$ cat src/rtl/btb_predictor.sv
// btb_predictor
//   Fetch-stage branch predictor: a direct-mapped BTB whose entries each hold
//   a valid bit, tag, word target and a 2-bit saturating direction counter.
//   Lookup is combinational on the fetch PC. EXE-stage resolutions train the
//   table at the clock edge. Two 32-bit event counters support perf monitoring.
//
// Ports
//   clk, rst            clock; asynchronous active-high reset
//   if_vld, if_pc       fetch PC and its valid
//   pred_taken          lookup hit with counter in a taken state
//   pred_next_pc        predicted next fetch PC (target or PC+4)
//   upd_vld, upd_pc     resolved B-type branch and its PC
//   upd_taken           actual outcome
//   upd_target          resolved taken target
//   upd_mispred         EXE flush for this branch (qualified by upd_vld)
//   br_cnt              resolved-branch count
//   mispred_cnt         mispredicted-branch count
module btb_predictor #(
    parameter int IDX_W = 4
) (
    input  logic        clk,
    input  logic        rst,
    input  logic        if_vld,
    input  logic [31:0] if_pc,
    output logic        pred_taken,
    output logic [31:0] pred_next_pc,
    input  logic        upd_vld,
    input  logic [31:0] upd_pc,
    input  logic        upd_taken,
    input  logic [31:0] upd_target,
    input  logic        upd_mispred,
    output logic [31:0] br_cnt,
    output logic [31:0] mispred_cnt
);
    localparam int TAG_W = 32 - IDX_W - 2;
    localparam int NENT  = 1 << IDX_W;

    logic [NENT-1:0]  valid_q, valid_d;
    logic [TAG_W-1:0] tag_q [NENT];
    logic [TAG_W-1:0] tag_d [NENT];
    logic [29:0]      tgt_q [NENT];
    logic [29:0]      tgt_d [NENT];
    logic [1:0]       ctr_q [NENT];
    logic [1:0]       ctr_d [NENT];
    logic [31:0]      br_cnt_q, br_cnt_d;
    logic [31:0]      mis_cnt_q, mis_cnt_d;

    // Low address bits are architecturally zero; fold them here so lint sees them used.
    logic unused_lsbs;
    assign unused_lsbs = ^{upd_target[1:0], if_pc[1:0]};

    // ---------------- lookup ----------------
    logic [IDX_W-1:0] l_idx;
    logic [TAG_W-1:0] l_tag;
    logic             l_hit;
    logic [29:0]      l_seq;

    assign l_idx = if_pc[IDX_W+1:2];
    assign l_tag = if_pc[31:IDX_W+2];
    // rst gates the hit so outputs fall back immediately, even mid-cycle.
    assign l_hit = !rst && if_vld && valid_q[l_idx] && (tag_q[l_idx] == l_tag);
    assign l_seq = if_pc[31:2] + 30'd1;   // word increment wraps modulo 2^32

    assign pred_taken   = l_hit && ctr_q[l_idx][1];
    assign pred_next_pc = pred_taken ? {tgt_q[l_idx], 2'b00} : {l_seq, 2'b00};

    // ---------------- update ----------------
    logic [IDX_W-1:0] u_idx;
    logic [TAG_W-1:0] u_tag;
    logic             u_hit;

    assign u_idx = upd_pc[IDX_W+1:2];
    assign u_tag = upd_pc[31:IDX_W+2];
    assign u_hit = valid_q[u_idx] && (tag_q[u_idx] == u_tag);

    always_comb begin
        valid_d   = valid_q;
        tag_d     = tag_q;
        tgt_d     = tgt_q;
        ctr_d     = ctr_q;
        br_cnt_d  = br_cnt_q;
        mis_cnt_d = mis_cnt_q;
        if (upd_vld) begin
            br_cnt_d = br_cnt_q + 32'd1;
            if (upd_mispred) mis_cnt_d = mis_cnt_q + 32'd1;
            if (u_hit) begin
                if (upd_taken) begin
                    if (ctr_q[u_idx] != 2'b11) ctr_d[u_idx] = ctr_q[u_idx] + 2'd1;
                    tgt_d[u_idx] = upd_target[31:2];
                end else if (ctr_q[u_idx] != 2'b00) begin
                    ctr_d[u_idx] = ctr_q[u_idx] - 2'd1;
                end
            end else if (upd_taken) begin
                // Allocate over whatever occupied the slot, weakly taken.
                valid_d[u_idx] = 1'b1;
                tag_d[u_idx]   = u_tag;
                tgt_d[u_idx]   = upd_target[31:2];
                ctr_d[u_idx]   = 2'b10;
            end
        end
    end

    always_ff @(posedge clk or posedge rst) begin
        if (rst) begin
            valid_q   <= '0;
            br_cnt_q  <= '0;
            mis_cnt_q <= '0;
            for (int i = 0; i < NENT; i++) begin
                tag_q[i] <= '0;
                tgt_q[i] <= '0;
                ctr_q[i] <= 2'b01;
            end
        end else begin
            valid_q   <= valid_d;
            tag_q     <= tag_d;
            tgt_q     <= tgt_d;
            ctr_q     <= ctr_d;
            br_cnt_q  <= br_cnt_d;
            mis_cnt_q <= mis_cnt_d;
        end
    end

    assign br_cnt      = br_cnt_q;
    assign mispred_cnt = mis_cnt_q;

endmodule

$ cat config.mk
export PLATFORM = asap7
export DESIGN_NAME = btb_predictor
export DESIGN_NICKNAME = d
export VERILOG_FILES = /design/src/rtl/btb_predictor.sv
export SDC_FILE = /design/constraint.sdc
export NUM_CORES = 2
export LEC_CHECK = 0
export ABC_AREA = 1
export BUFFER_PORTS_ARGS = -buffer_cell BUFx2_ASAP7_75t_R
export CAP_MARGIN = 20
export CELL_PAD_IN_SITES_DETAIL_PLACEMENT = 0
export CELL_PAD_IN_SITES_GLOBAL_PLACEMENT = 1
export CORE_MARGIN = 2
export CORE_UTILIZATION = 46
export CORNER = TC
export DETAILED_ROUTE_END_ITERATION = 6
export PLACE_DENSITY = 0.89
export SLEW_MARGIN = 20
export SYNTH_ARGS = -nofsm -noshare
export SYNTH_HDL_FRONTEND = slang
export SYNTH_SLANG_ARGS = --single-unit
$ cat constraint.sdc
# times in ps, capacitances in fF
create_clock -name clk -period 4110 [get_ports clk]
set_input_delay 411 -clock clk [delete_from_list [all_inputs] [get_ports clk]]
set_output_delay 411 -clock clk [all_outputs]
set_load 5 [all_outputs]
Word level (Yosys, flattened, before mapping)
Index checks and enable logic that the tools add are counted.

storage, ports and cells
  flip-flop bits (word level) = 1,008
  output and inout port bits = 97
  bits of input ports = 102
  logic and storage cells = 125

operators by class
  equal/unequal tests = 4
  $lt $le $gt $ge = 6
  mux-type cells = 37
  add/subtract/negate cells = 5
  bitwise gates (word level) = 7
  reductions and logical operators = 15

operator list
  operator               number
  $bwmux 480             1
  $bwmux 416             1
  $bmux 26 s4            2
  $mux 32                6
  $mux 26                5
  $bmux 30 s4            1
  $demux 30 s4           1
  $demux 26 s4           1
  $mux 30                3
  $add 32x1->32 const B  2
  $bwmux 32              2
  $eq 26x26->1           2
  $or 16x16->16          2
  $add 30x1->30 const B  1
  $and 16x16->16         1
  $bmux 2 s4             2
  $not 16->16            1
  $ge 5x5->1 const B     2
  $lt 4x5->1 const B     2
  $mux 2                 5
  $not 4->5              2
  $bmux 1 s4             2
  $demux 2 s4            1
  $logic_and 1x1->1      7
  other kinds (14)       19

Depth between registers and ports, before layout
  word-level depth = 9
  gate-level depth with buffers = 21
  depth with buffers taken out = 17

Worst setup path after synthesis
Ideal clock, no wire load.

  kind = input to output
  from = input port rst
  to = output port pred_next_pc[15]
  data required time = 3,699.0 ps
  setup slack = -366.8 ps
  buffers on the path = 1
  data arrival time = 4,065.8 ps
  stages on the path = 13
  cells stage by stage = INVx1 -> AND2x2 -> INVx1 -> AOI21x1 -> INVx1 -> NOR2x1 -> NAND2x1 -> NOR2x1 -> NAND3x1 -> NOR2x1 -> BUFx3 -> NAND2x1 -> NAND2x1

between the ends
  longest elaborated chain between the ends = 6

RTL lines
  item                              RTL line  text
  start: declaration                22        input logic rst,
  $logic_not 1->1 (no source line)  --
  $logic_and 1x1->1 (3 in a row)    61        assign l_hit = !rst && if_vld && valid_q[l_idx] && (tag_q[l_idx] == l_tag);
  $logic_and 1x1->1                 64        assign pred_taken = l_hit && ctr_q[l_idx][1];
  net pred_taken                    25        output logic pred_taken,
  $mux 32                           65        assign pred_next_pc = pred_taken ? {tgt_q[l_idx], 2'b00} : {l_seq, 2'b00};
  end: declaration                  26        output logic [31:0] pred_next_pc,

The timed path passes the listed nets, and every way through them passes these cells.

Worst setup path after layout
  from = input port if_pc[3]
  to = output port pred_next_pc[5]

between the ends
  longest elaborated chain between the ends = 8
  elaborated cells between the ends (all ways) = 18
  classes of those cells = add/sub (1); eq/ne (1); mux (12); bitwise (1); reduce/logical (3)

RTL lines
  item                                        RTL line    text
  start: declaration                          24          input logic [31:0] if_pc,
  $not 4->5 (implied by the code)             61, 64, 65
  $bmux 26 s4                                 61
  $mux 26 (implied by the code) (2 in a row)  61
  $eq 26x26->1                                61
  $logic_and 1x1->1                           61
  $logic_and 1x1->1                           64
  $mux 32 (*)                                 65

Every way passes the cells marked *; elsewhere a longest branch is shown, timed or not. The select of a mux whose other input is x is not followed.

==> results.json <==
{
  "setup-tns-final_ps": 0,
  "synthTopCellsByArea": "DFFASRHQNx1 (41%), NOR2x1 (13%), AO21x1 (9.3%)",
  "fp.dieW_um": 48.7,
  "r2r_start": "tag_q[206]$_DFFE_PP0P_",
  "min_from": "valid_q[12]$_DFFE_PP0P_",
  "clkTransAtPathRegs_ps": 16,
  "p_seq_frac": 0.430,
  "cts-root-buf": "BUFx16f",
  "finalMaxSlewViolations": 189,
  "vdd_drop_max_v": 0.000560,
  "wl_m3_um": 12300,
  "synth_seq_cells": 1008,
  "crit_fanout": 39,
  "avgSynthCellArea_um2": 0.135,
  "finalPower_mw": 0.945,
  "grt-ovfl-total": 0,
  "synthFlopType": "DFFASRHQNx1",
  "die_y_um": 48.7,
  "ant_nets": 0,
  "drc": 0,
  "critPathLaunchType": "input pin",
  "placed_area_um2": 957,
  "synth_top_area_cell": "DFFASRHQNx1",
  "area_delta_synth_final_pct": 7.93,
  "grt_max_degree": 139,
  "async_flop_share": 1.00,
  "endpoint_kind": "primary output",
  "max_cap_viol_count": 0,
  "postCtsSetupBuffers": 0,
  "num_io_pins": 199,
  "dr.pass1.iters": 5,
  "clock_power_share": 0.285,
  "rsz0062_at_grt": "no",
  "wl_m4_um": 4120,
  "swShare": 0.331,
  "status": "complete, but fails checks",
  "synth_cell_types": 47,
  "hold_viol": 0,
  "setup_viol": 0,
  "wl_per_cell_um": 3.09,
  "initial_core_util": 0.463,
  "num_vias": 66900,
  "relSlewSlack": -0.313,
  "min_period_over_period": 0.422,
  "p_int_mw": 0.632,
  "worst_slack_ps": 2375,
  "holdCritPathClass": "reg -> reg",
  "critPathSlowestCell": "NOR2x1",
  "p_sw_mw": 0.313,
  "pre_cts_ws_ps": 2420,
  "m2_length_um": 7880,
  "worstMarginPinSlew_ps": 420,
  "filler_cell_count": 9645,
  "fin_util": 0.500,
  "die_area_um2": 2380,
  "period_needed_ps": 1735,
  "powerDensity_nw_per_um2": 951,
  "ys.warnings.count": 1,
  "crit_chain": "BUFx3 > INVx2 > NOR2x1 > BUFx3 > AO22x1 > OAI21x1 > AOI21x1 > NOR2x1 > NAND2x1 > NAND2x1 > NOR2x1 > NAND2x1 > NOR2x1 > NAND2x1 > BUFx3 > NOR2x1 > BUFx3 > NAND2x1 > NAND2x1 > BUFx2",
  "gp_congestion": 0.607,
  "max_freq_mhz": 576,
  "numCtsBuffers": 57,
  "hold_ws_ps": 57.2,
  "post_cts_resized": 0,
  "via_per_inst": 8.25,
  "core_area_um2": 1990,
  "slowest_delay_ps": 115,
  "cts_sinks": 1008,
  "critical_path_class": "in -> out",
  "leakage_nw": 625,
  "crit_start": "if_pc[3]",
  "fin_cells": 8111,
  "fin_area_um2": 994,
  "violations": "slew limit",
  "clkLatencyLatePin_ps": 105,
  "ys_seq_area_frac": 0.415,
  "cp_data_arrival_time_ps": 1324,
  "drt_iter0_markers": 1684,
  "reg2reg_slack_ps": 3408,
  "yosysTopAreaCellShare": 0.415,
  "clk_path_buf_depth": 3,
  "final_nets": 7753,
  "rows": 165,
  "pwr-share-comb": 0.286,
  "critPathRequiredTime_ps": 3699,
  "path_common_cell": "NAND2x1",
  "place.detailed.hpwl_um": 15000,
  "drive_gt1_frac": 0.136,
  "cts_tree": "done",
  "postCtsHoldBufs": 0,
  "routed_wl_um": 25100,
  "grt_pass1_vias": 58800,
  "synthesis.area_um2": 921,
  "fin_skew_ps": 15.7,
  "gr-usage-all-layers": 0.124,
  "io_buffers": 190,
  "placed_cells": 7990,
  "syn-instance-count": 6835,
  "num_antenna_cells": 0,
  "cts-htree-levels": 2,
  "grt_pass1_wl_um": 36500
}
-- cells by family (layout without fill, tap and decap cells) --
family,Yosys count,in the layout,share of synthesized area
xor gates and xnor gates,101,101,0.0176
DFF,1008,1008,0.415
adders and majority gates,1,1,0.000222
AOI/OAI and AO/OA,2220,2220,0.256
buffers and inverters,1163,1018,0.0773
other,2,1010,0.0000950
and+or+nand+nor,2340,2340,0.234
-- layout by cell type, fill, tap and decap left out, types with 18 or more instances in the layout --
master / n
NOR2x1: 1366
DFFASRHQNx1: 1008
TIEHIx1: 1008
OA21x2: 240
BUFx24: 59
AND3x1: 135
AO221x1: 19
INVx1: 605
AND2x2: 65
NOR2x2: 18
AOI21x1: 258
BUFx2: 193
OA211x2: 64
BUFx3: 63
NOR3x1: 23
NAND3x1: 95
OA22x2: 125
AND4x1: 18
XOR2x2: 92
AO32x1: 25
AO21x1: 979
BUFx6f: 25
NAND2x1: 501
AOI22x1: 41
OR3x1: 84
OAI22x1: 56
OAI21x1: 382
-- critical path, delay by kind of cell --
kind	cells	cell delay, ps
AOI/OAI and AO/OA	3	100
buffers and inverters	6	341
and+or+nand+nor	11	359
-- synthesized netlist by cell type (all sizes together) (14+ instances only) --
library cell / n
AND2: 66
AND3: 135
AND4: 18
AO21: 979
AO221: 19
AO32: 25
AOI21: 258
AOI22: 41
BUF: 545
DFFASRHQN: 1008
INV: 618
NAND2: 505
NAND3: 95
NOR2: 1384
NOR3: 23
OA21: 240
OA211: 64
OA22: 125
OAI21: 382
OAI22: 56
OR2: 14
OR3: 84
XOR2: 92
-- final timing paths --
kind | to | cells after the start
worst max-delay path | pred_next_pc[5] | 20
worst min-delay path | valid_q[12]$_DFFE_PP0P_ | 1
worst max register to register | tag_q[4]$_DFFE_PP0P_ | 18
worst min register to register | valid_q[12]$_DFFE_PP0P_ | 1
max in group asynchronous | tag_q[89]$_DFFE_PP0P_ | 6
min in group asynchronous | tgt_q[468]$_DFFE_PP0P_ | 2
-- final cells by class --
cell class / count / area (um^2) / area share
timing repair buffer: 293 / 28.8 / 0.0290
multi-input combinational: 4662 / 467 / 0.470
inverter: 618 / 27.6 / 0.0277
tap: 413 / 12.0 / 0.0121
clock inverter: 22 / 2.95 / 0.00296
tie: 1010 / 44.2 / 0.0445
clock buffer: 85 / 28.8 / 0.0289
sequential: 1008 / 382 / 0.384
-- state kept, by name (all words and copies together), names as in the netlist --
register     flops
valid_q         16
br_cnt          32
ctr_q           32
tgt_q          480
mispred_cnt     32
tag_q          416
-- power groups by stage --
| stage | clock [mW] | sequential, mW | combinational, mW |
|---|---|---|---|
| 2_1_floorplan | 0 | 0.412 | 0.238 |
| 3_3_place_gp | 0 | 0.410 | 0.262 |
| 3_5_place_dp | 0 | 0.411 | 0.265 |
| 4_1_cts | 0.269 | 0.406 | 0.267 |
| 5_1_grt | 0.278 | 0.410 | 0.282 |
| 6_report | 0.269 | 0.406 | 0.270 |
-- per-layer routing --
layer	vias to the layer above	share of wire	GRT usage
M7	-	0	0
M3	5795	0.49	0.254
M5	10	0.031	0.0238
M1	23100	-	-
M4	453	0.16	0.0416
M6	0	0.00048	0
M2	37600	0.31	0.284
Power figures use the tool's default switching activity.
